File: src/rtl/pipe_pkg.sv
// pipe_pkg: shared types and constants for the pipeline stage registers
//   stage_state_e : occupancy of an elastic stage (empty / main only / main+skid)
//   NOP_INSTR     : bubble payload injected on flush or when a stage is empty
package pipe_pkg;

    typedef enum logic [1:0] {ST_EMPTY, ST_ONE, ST_FULL} stage_state_e;

    localparam logic [31:0] NOP_INSTR = 32'h0;

endpackage

File: src/rtl/sat_counter.sv
// sat_counter: W-bit up counter that sticks at its maximum value
//   clk_i, rst_i : clock, asynchronous active-high reset (clears to 0)
//   inc_i        : count this cycle
//   cnt_o        : current count
module sat_counter #(
    parameter int W = 16
) (
    input  logic         clk_i,
    input  logic         rst_i,
    input  logic         inc_i,
    output logic [W-1:0] cnt_o
);

    logic [W-1:0] cnt_q;

    always_ff @(posedge clk_i or posedge rst_i)
        if (rst_i) cnt_q <= '0;
        else cnt_q <= cnt_q + W'(inc_i & ~&cnt_q);

    assign cnt_o = cnt_q;

endmodule

File: src/rtl/pipe_stage_elastic.sv
// pipe_stage_elastic: elastic pipeline register with skid buffer, flush and perf counters
//   clk_i, reset_i          : clock, asynchronous active-high reset
//   in_valid_i/in_ready_o   : upstream handshake; in_ready_o is registered
//   in_data_i               : upstream payload
//   stall_i                 : hold the output entry
//   flush_i                 : flush requests, any bit empties the stage
//   out_valid_o/out_ready_i : downstream handshake
//   out_data_o              : output payload, NOP_VALUE when not valid
//   stall_cnt_o/flush_cnt_o : saturating held-cycle and discarding-flush counters
module pipe_stage_elastic
    import pipe_pkg::*;
#(
    parameter int                DATA_W     = 32,
    parameter logic [DATA_W-1:0] NOP_VALUE  = DATA_W'(NOP_INSTR),
    parameter int                FLUSH_SRCS = 2,
    parameter int                CNT_W      = 16
) (
    input  logic                  clk_i,
    input  logic                  reset_i,
    input  logic                  in_valid_i,
    output logic                  in_ready_o,
    input  logic [DATA_W-1:0]     in_data_i,
    input  logic                  stall_i,
    input  logic [FLUSH_SRCS-1:0] flush_i,
    output logic                  out_valid_o,
    input  logic                  out_ready_i,
    output logic [DATA_W-1:0]     out_data_o,
    output logic [CNT_W-1:0]      stall_cnt_o,
    output logic [CNT_W-1:0]      flush_cnt_o
);

    stage_state_e      state_q;
    logic [DATA_W-1:0] main_q, skid_q;
    logic              out_valid_q, in_ready_q;
    logic              acc, fire, fl;

    assign acc  = in_valid_i & in_ready_q;
    assign fire = out_valid_q & out_ready_i & ~stall_i;
    assign fl   = |flush_i;

    // main_q is forced to NOP_VALUE whenever the stage goes empty, so it can
    // drive out_data_o directly without an output mux.
    always_ff @(posedge clk_i or posedge reset_i)
        if (reset_i) begin
            state_q     <= ST_EMPTY;
            main_q      <= NOP_VALUE;
            skid_q      <= NOP_VALUE;
            out_valid_q <= 1'b0;
            in_ready_q  <= 1'b1;
        end else if (fl) begin
            state_q     <= ST_EMPTY;
            main_q      <= NOP_VALUE;
            out_valid_q <= 1'b0;
            in_ready_q  <= 1'b1;
        end else begin
            unique case (state_q)
                ST_EMPTY:
                    if (acc) begin
                        state_q     <= ST_ONE;
                        main_q      <= in_data_i;
                        out_valid_q <= 1'b1;
                    end
                ST_ONE:
                    if (acc && fire) main_q <= in_data_i;
                    else if (acc) begin
                        state_q    <= ST_FULL;
                        skid_q     <= in_data_i;
                        in_ready_q <= 1'b0;
                    end else if (fire) begin
                        state_q     <= ST_EMPTY;
                        main_q      <= NOP_VALUE;
                        out_valid_q <= 1'b0;
                    end
                ST_FULL:
                    if (fire) begin
                        state_q    <= ST_ONE;
                        main_q     <= skid_q;
                        in_ready_q <= 1'b1;
                    end
                default: begin
                    state_q     <= ST_EMPTY;
                    main_q      <= NOP_VALUE;
                    out_valid_q <= 1'b0;
                    in_ready_q  <= 1'b1;
                end
            endcase
        end

    // A valid skid implies a valid main, so out_valid_q alone tells whether
    // a flush discards anything.
    sat_counter #(.W(CNT_W)) u_stall_cnt (
        .clk_i (clk_i),
        .rst_i (reset_i),
        .inc_i (out_valid_q & ~fire),
        .cnt_o (stall_cnt_o)
    );

    sat_counter #(.W(CNT_W)) u_flush_cnt (
        .clk_i (clk_i),
        .rst_i (reset_i),
        .inc_i (fl & out_valid_q),
        .cnt_o (flush_cnt_o)
    );

    assign in_ready_o  = in_ready_q;
    assign out_valid_o = out_valid_q;
    assign out_data_o  = main_q;

endmodule

File: config.mk
export PLATFORM = ihp-sg13g2
export DESIGN_NAME = pipe_stage_elastic
export DESIGN_NICKNAME = d
export VERILOG_FILES = /design/src/rtl/pipe_pkg.sv /design/src/rtl/sat_counter.sv /design/src/rtl/pipe_stage_elastic.sv
export SDC_FILE = /design/constraint.sdc
export NUM_CORES = 1
export LEC_CHECK = 0
export ABC_CLOCK_PERIOD_IN_PS = 6900
export BUFFER_PORTS_ARGS = -buffer_cell sg13g2_buf_2
export CAP_MARGIN = 20
export CORE_AREA = 20 20 136 184
export CTS_CLUSTER_SIZE = 5
export DETAILED_ROUTE_END_ITERATION = 8
export DIE_AREA = 0 0 156 204
export PLACE_DENSITY = 0.78
export RECOVER_POWER = 100
export SLEW_MARGIN = 20
export SYNTH_ARGS = -nofsm -noshare
export SYNTH_HDL_FRONTEND = slang
export SYNTH_SLANG_ARGS = --single-unit
File: constraint.sdc
create_clock -name clk_i -period 6.9 [get_ports clk_i]
set_clock_uncertainty 0.15 [all_clocks]
set_input_delay 0.345 -clock clk_i [delete_from_list [all_inputs] [get_ports clk_i]]
set_output_delay 0.345 -clock clk_i [all_outputs]
set_load 0.01 [all_outputs]
* Yosys cells after proc, flatten, opt, wreduce, memory -nomap -nowiden *
Cells that the tools add are included.

storage, ports and cells
  bits in registers = 100
  input bits = 39
  output and inout bits = 66
  logic and storage cells = 70

cells by class
  add/sub/neg operators = 2
  eq/ne operators = 13
  muxes and demuxes = 25
  bitwise operators = 11
  reductions and logical operators = 12

operators with widths
  kind                  count
  $mux W32              6
  $pmux W32 S3          1
  $add A16 B16 Y16      2
  $reduce_and A16 Y1    2
  $ne A3 B3 Y1 const B  6
  $reduce_and A4 Y1     4
  $mux W2               6
  $ne A4 B4 Y1 const B  3
  $mux W1               9
  $and A1 B1 Y1         7
  $pmux W1 S3           2
  $pmux W2 S3           1
  $reduce_and A5 Y1     1
  $ne A2 B2 Y1 const B  2
  $not A1 Y1            4
  $eq A2 B1 Y1 const B  1
  $eq A2 B2 Y1 const B  1
  $logic_not A1 Y1      2
  $logic_not A2 Y1      1
  $reduce_or A2 Y1      1
  $logic_and A1 B1 Y1   1

* Depth between registers and ports, before layout *
Gate-level depths: netlist of the first run.

  depth in word-level cells = 7
  gate-level depth with buffers = 7
  depth with buffers taken out = 4

* By module *
Synthesis of the first run repeated with hierarchy kept, for this count alone.

unflattened totals
  cells, all modules = 478
  area total of the unflattened synthesis = 9,222.5 um2

modules (own cells, without submodules)
  module              times used  cells an instance  area each (um2)
  pipe_stage_elastic  1           322                6,377.5
  sat_counter         2           78                 1,422.5

* Worst setup path after synthesis of the first run *
No wires, ideal clock.

  kind = input port to flip-flop
  start point = input flush_i[0]
  end point = register main_q[0] (netlist: out_data_o[0])
  arrival = 1.086 ns
  setup slack = 5.547 ns
  stages on the path = 7
  buffers on the path = 3
  cell sequence = or2_1 > buf_1 > a221oi_1 > nand3b_1 > buf_4 > buf_8 > mux2_1

between the ends
  longest elaborated chain between the ends = 3
  elaborated cells on any way between the ends = 7
  classes of those cells = eq/ne: 4; mux: 1; reduce/logical: 2

ends and longest elaborated chain
  element                                                        RTL line                  RTL
  from (decl)                                                    pipe_stage_elastic.sv:24  input logic [FLUSH_SRCS-1:0] flush_i,
  $reduce_or A2 Y1 (*)                                           pipe_stage_elastic.sv:39  assign fl = |flush_i;
  $ne A4 B4 Y1 (no line) / $ne A3 B3 Y1 (equally long branches)  -
  $reduce_and A4 Y1 (no line)                                    -
  to (signal assigned)                                           pipe_stage_elastic.sv:60  main_q <= in_data_i;
  to (signal assigned)                                           pipe_stage_elastic.sv:64  if (acc && fire) main_q <= in_data_i;
  to (signal assigned)                                           pipe_stage_elastic.sv:77  main_q <= skid_q;
  to (decl)                                                      pipe_stage_elastic.sv:33  logic [DATA_W-1:0] main_q, skid_q;

Every way passes the cells marked *; elsewhere a longest branch is shown, timed or not.
A chain may end at the register's enable or synchronous reset.

* Worst setup path after layout of the first run *
  start point = register state_q[1]
  end point = register skid_q[26]

between the ends
  longest elaborated chain between the ends = 2

ends and longest elaborated chain
  element                      RTL line                  RTL
  from (decl)                  pipe_stage_elastic.sv:32  stage_state_e state_q;
  from (signal assigned)       pipe_stage_elastic.sv:45  state_q <= ST_EMPTY;
  from (signal assigned)       pipe_stage_elastic.sv:51  state_q <= ST_EMPTY;
  from (signal assigned)       pipe_stage_elastic.sv:59  state_q <= ST_ONE;
  $eq A2 B1 Y1                 pipe_stage_elastic.sv:56  unique case (state_q)
  $reduce_and A4 Y1 (no line)  -
  to (signal assigned)         pipe_stage_elastic.sv:67  skid_q <= in_data_i;
  to (decl)                    pipe_stage_elastic.sv:33

Every way passes these cells.

==> flow_summary_export.csv, run 1 <==
group,metric,value,unit
status,outcome,"finished, violations left",
status,violations,"max-fanout violations",
setup_path,crit_start,"state_q[1]",
global_route,grtUsageTotal,7.49,%
clock_tree,cts_setup_buffers,0,
hold_path,hold_class,"primary input to register",
floorplanning,num_tap_cells,0,
floorplanning,fp.dieW,156,um
floorplanning,start_util,49.7,%
global_route,grt.metal3_usage,10.9,%
final_layout,drive_above_1_share,9.24,%
floorplanning,num_rows,42,
clock_tree,clockRootBuffer,"buf_8",
sta,min_period,1800,ps
setup_path,r2r_start,"state_q[1]",
setup_path,crit_type,"register to register",
setup_path,crit_chain,"nor3_1 > nand3_1 > buf_1 > buf_1 > mux2_1",
setup_path,r2r_end,"skid_q[26]",
setup_path,path_depth,5,
global_route,grt_pass1_vias,3963,
global_route,grt_use_metal2,20.1,%
clock_tree,cts.reportedPaths.clkPinSlew,30,ps
placement,placedInstanceArea,10000,um2
clock_tree,tritoncts,"built",
final_layout,nNetsFinal,646,
sta,final-setup-viol-count,0,
power_and_ir_drop,p_leak,543,nW
power_and_ir_drop,peakVddDrop,1.47,mV
clock_tree,htreeDepth,4,
setup_path,path_buf_inv,2,
final_layout,stdcell_area,10700,um2
global_route,gr-total-overflow,0,
sta,rsz0062_at_grt,"no",
setup_path,crit_family,"simple AND/OR/NAND/NOR gates",
global_route,grt_antenna_before_repair,0,
setup_path,cp_slowest_stage_delay,340,ps
logic_synthesis,ys_types,30,
placement,gp_congestion,0.516,
setup_path,cp_slowest_cell,"nor3_1",
sta,fin_crit_sh,26.1,%
floorplanning,dieArea,31800,um2
flow_run,drv_cap,0,
clock_tree,numCtsBuffers,17,
drt,vias,3768,
logic_synthesis,syn_inst,472,
power_and_ir_drop,p_per_area,148,nW/um2
logic_synthesis,synth_area_leaders,"dfrbpq_1, mux2_1, a21o_1",
drt,drc,0,
setup_path,crit_required,6930,ps
power_and_ir_drop,p_total,1.58,mW
setup_path,end_kind,"register",
setup_path,reg2reg_depth,5,
floorplanning,die_h,204,um
global_route,grt_max_degree,17,
drt,dr.pass1.iters,4,
clock_tree,ctsLongestPathBuffers,2,
clock_tree,clock_latency,290,ps
sta,fanout_violations,1,
setup_path,crit_end,"skid_q[26]",
logic_synthesis,ys_ff_latch,100,
drt,wl_per_cell,27.7,um
floorplanning,io_pins,105,
setup_path,worst_setup_path_start_kind,"register",
sta,max_freq,0.555,GHz
clock_tree,cts.sinks,100,
sta,worst_pin_slew,362,ps
logic_synthesis,avgSynthCellArea,19.4,um2
logic_synthesis,ys_seq_area_share,53.6,%
global_route,grtUsagemetal4,0,%
drt,vias_per_cell,6.11,
sta,relSlewSlack,85.6,%
drt,ant_nets,0,
logic_synthesis,synth_top_area_cell,"dfrbpq_1",
setup_path,crit_fanout,8,
final_layout,antenna_cells,0,
global_route,top_usage_layer,"Metal2",
logic_synthesis,synth_nets,511,
logic_synthesis,yosys_warnings,1,
drt,totalWireLength,17.1,mm
setup_path,rrSetupSlack,5100,ps
sta,final_hold_viol_count,0,
placement,dp_hpwl,13.6,mm
drt,drt_first_iter_violations,196,
global_route,grt_pass1_wl,26.9,mm
placement,port_buffers,104,
logic_synthesis,synth_area,9140,um2
clock_tree,cts_hold_buf,0,
sta,fin_tns_setup,0,ps
sta,maxSlewViolCount,0,
setup_path,arrival,1830,ps
logic_synthesis,synth_top_area_share,53.6,%
clock_tree,cts_resized,0,
floorplanning,core_area,18400,um2
final_layout,area_delta_synth_final,17.1,%
setup_path,path_common_cell,"buf_1",
[where the power goes]
part / total (mW) / internal [mW] / switching (mW)
combinational: 0.132 / 0.0675 / 0.0648
sequential: 0.924 / 0.885 / 0.0392
clock: 0.523 / 0.352 / 0.171
[cell families (layout without fill, tap and decap cells)]
kind of cell | count (synthesis) | after routing | share of synthesized area, %
AO/OA/AOI/OAI | 57 | 57 | 7.13
XOR/XNOR | 20 | 20 | 3.18
buffers and inverters | 71 | 216 | 6.49
flip-flops | 100 | 100 | 53.6
multiplexers | 66 | 66 | 13.1
AND/OR/NAND/NOR | 158 | 158 | 16.5
[placed cells by master, fill, tap and decap left out, types with 14 or more instances in the layout]
cell type  Yosys  layout
and2_1        42      42
buf_1         16     110
mux2_1        66      66
dfrbpq_1     100     100
buf_2          4      38
nand4_1       14      14
nor3_1        41      41
a21o_1        35      35
inv_1         39      51
buf_16         0      16
[worst min path at each step]
stage | from | cells past startpoint | to | slack, ps
floorplan | u_stall_cnt.cnt_o[11] | 1 | u_stall_cnt.cnt_o[11] | 140
global placement | u_stall_cnt.cnt_o[6] | 1 | u_stall_cnt.cnt_o[6] | 130
detailed placement | u_stall_cnt.cnt_o[11] | 1 | u_stall_cnt.cnt_o[11] | 140
CTS | in_data_i[2] | 2 | skid_q[2] | 70
global route | in_data_i[2] | 2 | skid_q[2] | 50
finish | in_data_i[11] | 2 | skid_q[11] | 100
[per-layer routing]
metal / share of wire (%) / wire (um) / vias up
Metal1: - / - / 1982
Metal2: 55 / 9380 / 1724
Metal3: 43 / 7310 / 60
Metal4: 2.1 / 356 / 2
Metal5: 0.13 / 23 / -
[area by class of cell]
cell class	count	area [um2]
Fill cell	977	7660
Sequential cell	100	4900
Multi-Input combinational cell	301	3630
Timing Repair Buffer	148	1140
Clock buffer	17	749
Inverter	39	212
Clock inverter	12	65.3
[flip-flops by register name (all words and copies together), names as in the netlist]
name               count
out_data_o            32
out_valid_o            1
u_flush_cnt.cnt_o     16
in_ready_o             1
u_stall_cnt.cnt_o     16
skid_q                32
state_q                2
[synthesized netlist by cell type]
cell and n:
a21o_1 35, a21oi_1 11, a221oi_1 1, a22oi_1 1, and2_1 42, and3_1 2
and3_2 1, and4_1 6, buf_1 16, buf_2 4, buf_4 6, buf_8 6
dfrbpq_1 100, inv_1 39, mux2_1 66, nand2_1 6, nand2b_1 3, nand3_1 13
nand3b_1 2, nand4_1 14, nor2_1 12, nor2b_1 5, nor3_1 41, nor4_1 4
nor4_2 1, o21ai_1 9, or2_1 5, or4_2 1, xnor2_1 9, xor2_1 11
[through the flow]
stage          std cells  hold WS [ps]  utilization, %  worst slack (ps)
4_1_cts              617          73.8            59.0              5090
3_3_place_gp         588           128            54.5              5000
2_1_floorplan        472           140               -              4480
6_report             617           101            58.3              5100
3_5_place_dp         588           138            54.5              4930
5_1_grt              617          49.9            58.3              4940
Note: power is estimated with default switching activity, not from simulation.
==> inputs of run 2 (changes only) <==
--- a/config.mk
+++ b/config.mk
@@ -5,14 +5,14 @@
 export SDC_FILE = /design/constraint.sdc
 export NUM_CORES = 1
 export LEC_CHECK = 0
-export ABC_CLOCK_PERIOD_IN_PS = 6900
+export ABC_CLOCK_PERIOD_IN_PS = 1500
 export BUFFER_PORTS_ARGS = -buffer_cell sg13g2_buf_2
 export CAP_MARGIN = 20
 export CORE_AREA = 20 20 136 184
 export CTS_CLUSTER_SIZE = 5
 export DETAILED_ROUTE_END_ITERATION = 8
 export DIE_AREA = 0 0 156 204
-export PLACE_DENSITY = 0.78
+export PLACE_DENSITY = 0.81
 export RECOVER_POWER = 100
 export SLEW_MARGIN = 20
 export SYNTH_ARGS = -nofsm -noshare
==> constraint.sdc (replaced) <==
create_clock -name clk_i -period 1.5 [get_ports clk_i]
set_clock_uncertainty 0.15 [all_clocks]
set_input_delay 0.075 -clock clk_i [delete_from_list [all_inputs] [get_ports clk_i]]
set_output_delay 0.075 -clock clk_i [all_outputs]
set_load 0.01 [all_outputs]
==> run 2 against run 1 <==
The run still ends with max-fanout violations unresolved. Count of clock-buffer cells in the layout unchanged. Total power rose to 4.7 times the previous value. Sequential cell count unchanged. Final area up 7.9%.
==> flow_summary_export.csv, run 2 (same netlist as run 1, synthesis figures left out) <==
group,metric,value,unit
drt,dr_wl_metal3,7.79,mm
global_route,grtUsageTotal,8.03,%
setup_path,r2r_start,"out_valid_o",
setup_path,path_buf_inv,3,
hold_path,hold_class,"primary input to register",
setup_path,path_depth,7,
floorplanning,fp.dieW,156,um
clock_tree,clockRootBuffer,"buf_8",
clock_tree,ctsLongestPathBuffers,2,
sta,worst_pin_slew,238,ps
drt,vias_per_cell,6.12,
sta,setup_slack,45.4,ps
floorplanning,num_tap_cells,0,
clock_tree,clock_latency,300,ps
setup_path,crit_start,"out_ready_i",
floorplanning,die_h,204,um
sta,fin_tns_setup,0,ps
flow_run,drv_cap,0,
final_layout,fin_cells,674,
clock_tree,cts_setup_buffers,0,
final_layout,area_delta_synth_final,26.4,%
setup_path,end_kind,"register",
global_route,grt_pass1_vias,4294,
sta,min_period,1450,ps
placement,dp_slack,73.8,ps
setup_path,crit_family,"buffers and inverters",
sta,final_hold_viol_count,0,
drt,totalWireLength,18.7,mm
drt,vias,4125,
setup_path,r2r_end,"in_ready_o",
drt,drc,0,
drt,drt_first_iter_violations,257,
setup_path,crit_chain,"dlygate4sd3_1 > buf_2 > nand3b_1 > and2_1 > a21o_1 > a21o_1 > dlygate4sd3_1",
final_layout,drive_above_1_share,10.5,%
clock_tree,tritoncts,"built",
sta,rsz0062_at_grt,"no",
global_route,grt_antenna_before_repair,0,
sta,whs,30.8,ps
setup_path,worst_setup_path_start_kind,"primary input",
setup_path,crit_fanout,4,
setup_path,cp_slowest_stage_delay,380,ps
power_and_ir_drop,p_leak,510,nW
placement,port_buffers,104,
floorplanning,core_area,18400,um2
placement,dp_cells,606,
sta,final-setup-viol-count,0,
floorplanning,start_util,49.7,%
clock_tree,cts.sinks,100,
sta,fin_crit_sh,97.0,%
setup_path,arrival,1480,ps
global_route,grt_max_degree,17,
clock_tree,htreeDepth,4,
floorplanning,io_pins,105,
final_layout,nNetsFinal,703,
global_route,grt_pass1_wl,29.1,mm
sta,relSlewSlack,90.5,%
setup_path,reg2reg_depth,5,
status,violations,"max-fanout violations",
floorplanning,num_rows,42,
sta,fanout_violations,1,
global_route,gr-total-overflow,0,
setup_path,crit_type,"primary input to register",
final_layout,final_cell_mix,"buf_1, dfrbpq_1, mux2_1",
drt,ant_nets,0,
power_and_ir_drop,peakVddDrop,16.5,mV
setup_path,crit_required,1530,ps
setup_path,crit_end,"in_ready_o",
setup_path,cp_slowest_cell,"dlygate4sd3_1",
placement,gp_congestion,0.517,
placement,dp_hpwl,14.2,mm
sta,max_freq,0.687,GHz
floorplanning,dieArea,31800,um2
clock_tree,numCtsBuffers,17,
drt,wl_metal2,10.4,mm
final_layout,final_common_cell,"buf_1",
hold_path,hp-start,"stall_i",
status,outcome,"finished, violations left",
sta,maxSlewViolCount,0,
drt,dr.pass1.iters,4,
clock_tree,cts.reportedPaths.clkPinSlew,30,ps
drt,wl_per_cell,27.7,um
final_layout,antenna_cells,0,
drt,wl_metal4,444,um
setup_path,rrSetupSlack,50,ps
power_and_ir_drop,p_per_area,640,nW/um2
==> run 2: changes by cell type in the layout (fill, tap and decap cells not counted) <==
cell | previous run | this run
buf_1 | 110 | 116
buf_2 | 38 | 46
buf_4 | 0 | 2
buf_8 | 1 | 3
dfrbpq_1 | 100 | 99
dfrbpq_2 | 0 | 1
dlygate4sd3_1 | 0 | 39
nor4_1 | 5 | 4
nor4_2 | 0 | 1
==> run 2: metrics by stage <==
stage               area [um2]  total power [mW]  util [%]
finish                   11500              7.38      62.9
global route             11500              7.63      62.9
CTS                      11700              7.47      63.6
detailed placement       10200              4.96      55.7
global placement         10200              4.92      55.7
floorplan                 9140              4.64         -
==> run 2: layer usage <==
metal	global-route usage, %	vias to the layer above	part of all wire, %
Metal1	-	2094	-
Metal2	21.5	1925	56
Metal3	11.6	104	42
Metal4	0.128	2	2.4
Metal5	0	-	0.032
==> run 2: cell type report <==
cell class              count  area, um2
clock buffers              17        749
clock inverters            12       65.3
fillers                   906       6820
inverters                  39        212
multi-input cells         301       3640
flip-flops and latches    100       4900
repair buffers            205       1970
==> run 2: how the worst min path moves through the flow <==
stage                 endpoint  slack, ps  depth (start not counted)
global placement    skid_q[11]        130                          2
finish              state_q[1]         30                          4
CTS                 state_q[1]         10                          4
detailed placement  skid_q[15]        130                          2
floorplan           skid_q[28]         60                          1
global route        state_q[1]         40                          4
==> run 2: timing repair <==
action	in CTS	in global routing
resized for setup	0	5
hold buffers	39	0
setup endpoints to repair	0	10
hold endpoints to repair	48	0
==> run 2: power breakdown <==
| part | switching, mW | internal, mW |
|---|---|---|
| Sequential | 0.186 | 4.07 |
| Clock | 0.814 | 1.62 |
| Combinational | 0.320 | 0.374 |
| Total | 1.32 | 6.06 |
==> run 2: worst min-delay path, cell delays in order <==
cell     delay, ps
buf_2           70
nor2b_1         50
and2_1         110
o21ai_1        100
==> inputs of run 3 (changes only) <==
--- a/config.mk
+++ b/config.mk
@@ -8,13 +8,15 @@
 export ABC_CLOCK_PERIOD_IN_PS = 1500
 export BUFFER_PORTS_ARGS = -buffer_cell sg13g2_buf_2
 export CAP_MARGIN = 20
-export CORE_AREA = 20 20 136 184
+export CORE_AREA = 20 20 136 185
+export CTS_BUF_LIST = sg13g2_buf_8
 export CTS_CLUSTER_SIZE = 5
 export DETAILED_ROUTE_END_ITERATION = 8
-export DIE_AREA = 0 0 156 204
+export DIE_AREA = 0 0 156 205
 export PLACE_DENSITY = 0.81
 export RECOVER_POWER = 100
 export SLEW_MARGIN = 20
 export SYNTH_ARGS = -nofsm -noshare
 export SYNTH_HDL_FRONTEND = slang
+export SYNTH_HIERARCHICAL = 1
 export SYNTH_SLANG_ARGS = --single-unit
==> run 3 against run 2 <==
The flow still finishes with violations (max-fanout violations). Routed wire length decreased by 2.7%. Highest routed layer is now Metal4. Setup slack improved by 10 ps. Total power decreased by 11%. Core utilization decreased by 1.7 points. Sequential cell count unchanged. Count of clock-buffer cells in the layout unchanged.
==> flow_summary_export.csv, run 3 <==
group,metric,value,unit
final_layout,drive_above_1_share,12.2,%
sta,fin_crit_sh,96.3,%
clock_tree,cts.sinks,100,
logic_synthesis,synth_top_area_cell,"dfrbpq_1",
placement,port_buffers,104,
sta,final_hold_viol_count,0,
floorplanning,num_tap_cells,0,
global_route,grt_antenna_before_repair,0,
status,violations,"max-fanout violations",
setup_path,rrSetupSlack,60,ps
placement,dp_hpwl,13.8,mm
final_layout,final_common_cell,"buf_1",
logic_synthesis,synth_area_leaders,"dfrbpq_1, mux2_1, a21o_1",
final_layout,stdcell_area,11200,um2
floorplanning,fp.dieW,156,um
clock_tree,clock_latency,230,ps
status,outcome,"finished, violations left",
logic_synthesis,synth_top_area_share,53.1,%
global_route,grt_pass1_wl,28.0,mm
clock_tree,cts.reportedPaths.clkPinSlew,30,ps
setup_path,crit_type,"register to register",
final_layout,final_core_util,61.2,%
drt,wl_per_cell,26.7,um
floorplanning,die_h,205,um
sta,min_period,1440,ps
final_layout,nNetsFinal,710,
setup_path,arrival,1410,ps
setup_path,r2r_end,"u_flush_cnt/cnt_o[11]",
setup_path,r2r_start,"out_valid_o",
drt,vias,4012,
floorplanning,core_area,18400,um2
setup_path,crit_required,1460,ps
hold_path,hp-start,"flush_i[1]",
sta,fin_tns_setup,0,ps
floorplanning,num_rows,42,
setup_path,reg2reg_depth,6,
hold_path,hold_path_end,"state_q[1]",
logic_synthesis,ys_ff_latch,100,
setup_path,cp_slowest_cell,"nor4_2",
sta,whs,42.6,ps
sta,max_freq,0.692,GHz
logic_synthesis,ys_seq_area_share,53.1,%
setup_path,end_kind,"register",
logic_synthesis,ys.flop_type,"dfrbpq_1",
setup_path,worst_setup_path_start_kind,"register",
floorplanning,io_pins,105,
placement,gp_congestion,0.545,
logic_synthesis,syn_inst,478,
clock_tree,tritoncts,"built",
placement,placedInstanceArea,10300,um2
sta,worst_pin_slew,326,ps
clock_tree,htreeDepth,4,
logic_synthesis,avgSynthCellArea,19.3,um2
logic_synthesis,yosys_warnings,5,
drt,ant_nets,0,
global_route,grt_pass1_vias,4139,
final_layout,antenna_cells,0,
setup_path,cp_slowest_stage_delay,280,ps
drt,wl_metal4,457,um
drt,wl_metal2,10.1,mm
power_and_ir_drop,p_per_area,583,nW/um2
clock_tree,clockRootBuffer,"buf_8",
floorplanning,start_util,50.2,%
drt,drt_first_iter_violations,202,
clock_tree,numCtsBuffers,17,
setup_path,crit_family,"simple AND/OR/NAND/NOR gates",
floorplanning,dieArea,32000,um2
logic_synthesis,synth_common_cells,"dfrbpq_1, mux2_1, inv_1",
power_and_ir_drop,p_total,6.55,mW
power_and_ir_drop,peakVddDrop,6.76,mV
final_layout,final_cell_mix,"buf_1, dfrbpq_1, mux2_1",
sta,final-setup-viol-count,0,
logic_synthesis,synth_area,9220,um2
global_route,gr-total-overflow,0,
hold_path,hold_class,"primary input to register",
clock_tree,ctsLongestPathBuffers,2,
logic_synthesis,synth_most_common_cell,"dfrbpq_1",
sta,fanout_violations,1,
sta,setup_slack,55.4,ps
global_route,grtUsageTotal,7.78,%
setup_path,crit_fanout,6,
hold_path,hold_depth,5,
sta,relSlewSlack,87.0,%
power_and_ir_drop,p_leak,523,nW
setup_path,crit_chain,"buf_1 > and2_1 > nand3_1 > nor4_2 > nand2_1 > mux2_1",
setup_path,path_buf_inv,1,
placement,dp_slack,-7.30,ps
flow_run,drv_cap,0,
logic_synthesis,synth_nets,517,
drt,dr_wl_metal3,7.57,mm
drt,drc,0,
final_layout,area_delta_synth_final,21.9,%
drt,vias_per_cell,5.89,
drt,totalWireLength,18.2,mm
placement,dp_cells,613,
logic_synthesis,ys_types,33,
global_route,grt_max_degree,17,
sta,maxSlewViolCount,0,
final_layout,fin_cells,681,
drt,dr.pass1.iters,4,
run 3: metal layers:
metal,track usage [%],part of all wire [%]
Metal2,20.8,56
Metal3,11.3,42
Metal4,0.0427,2.5
Metal5,0,0
run 3: worst max path at each step:
stage | slack (ps) | start | endpoint | depth (start not counted)
floorplan | 60 | flush_i[0] | u_flush_cnt/cnt_o[11] | 9
global placement | 50 | in_ready_o | skid_q[14] | 4
detailed placement | -7 | in_ready_o | skid_q[17] | 4
CTS | 20 | out_valid_o | out_data_o[20] | 7
global route | -20 | out_valid_o | u_flush_cnt/cnt_o[12] | 6
finish | 60 | out_valid_o | u_flush_cnt/cnt_o[11] | 6
run 3: layout make-up:
class / instances / area (um2)
Fill cell: 907 / 7130
Sequential cell: 100 / 4900
Multi-Input combinational cell: 305 / 3710
Timing Repair Buffer: 201 / 1920
Clock buffer: 17 / 401
Inverter: 46 / 250
Clock inverter: 12 / 65.3
run 3: repair_timing:
action                     CTS  global route
setup buffers                1             5
pin swaps                    1             2
gates cloned                 0             0
hold endpoints to repair    35             0
hold buffers                33             0
setup endpoints to repair   16            33
resized for setup            0             7
run 3: cell families (layout without fill, tap and decap cells):
group | after synthesis | in the layout | share of synthesized area [%]
AND/OR/NAND/NOR | 164 | 164 | 17.1
flip-flops | 100 | 100 | 53.1
buffers and inverters | 73 | 276 | 6.89
multiplexers | 66 | 66 | 13.0
AO/OA/AOI/OAI | 59 | 59 | 7.36
XOR/XNOR | 16 | 16 | 2.52
run 3: worst reg2reg max path, stage delays in order (launching register included):
cell and delay (ps):
dfrbpq_1 190, buf_1 120, and2_1 130, nand3_1 200
nor4_2 280, nand2_1 110, mux2_1 140
run 3: report_power, final:
group | internal [mW] | total [mW] | switching (mW)
clock | 0.850 | 1.52 | 0.665
combinational | 0.389 | 0.749 | 0.360
sequential | 4.09 | 4.28 | 0.190
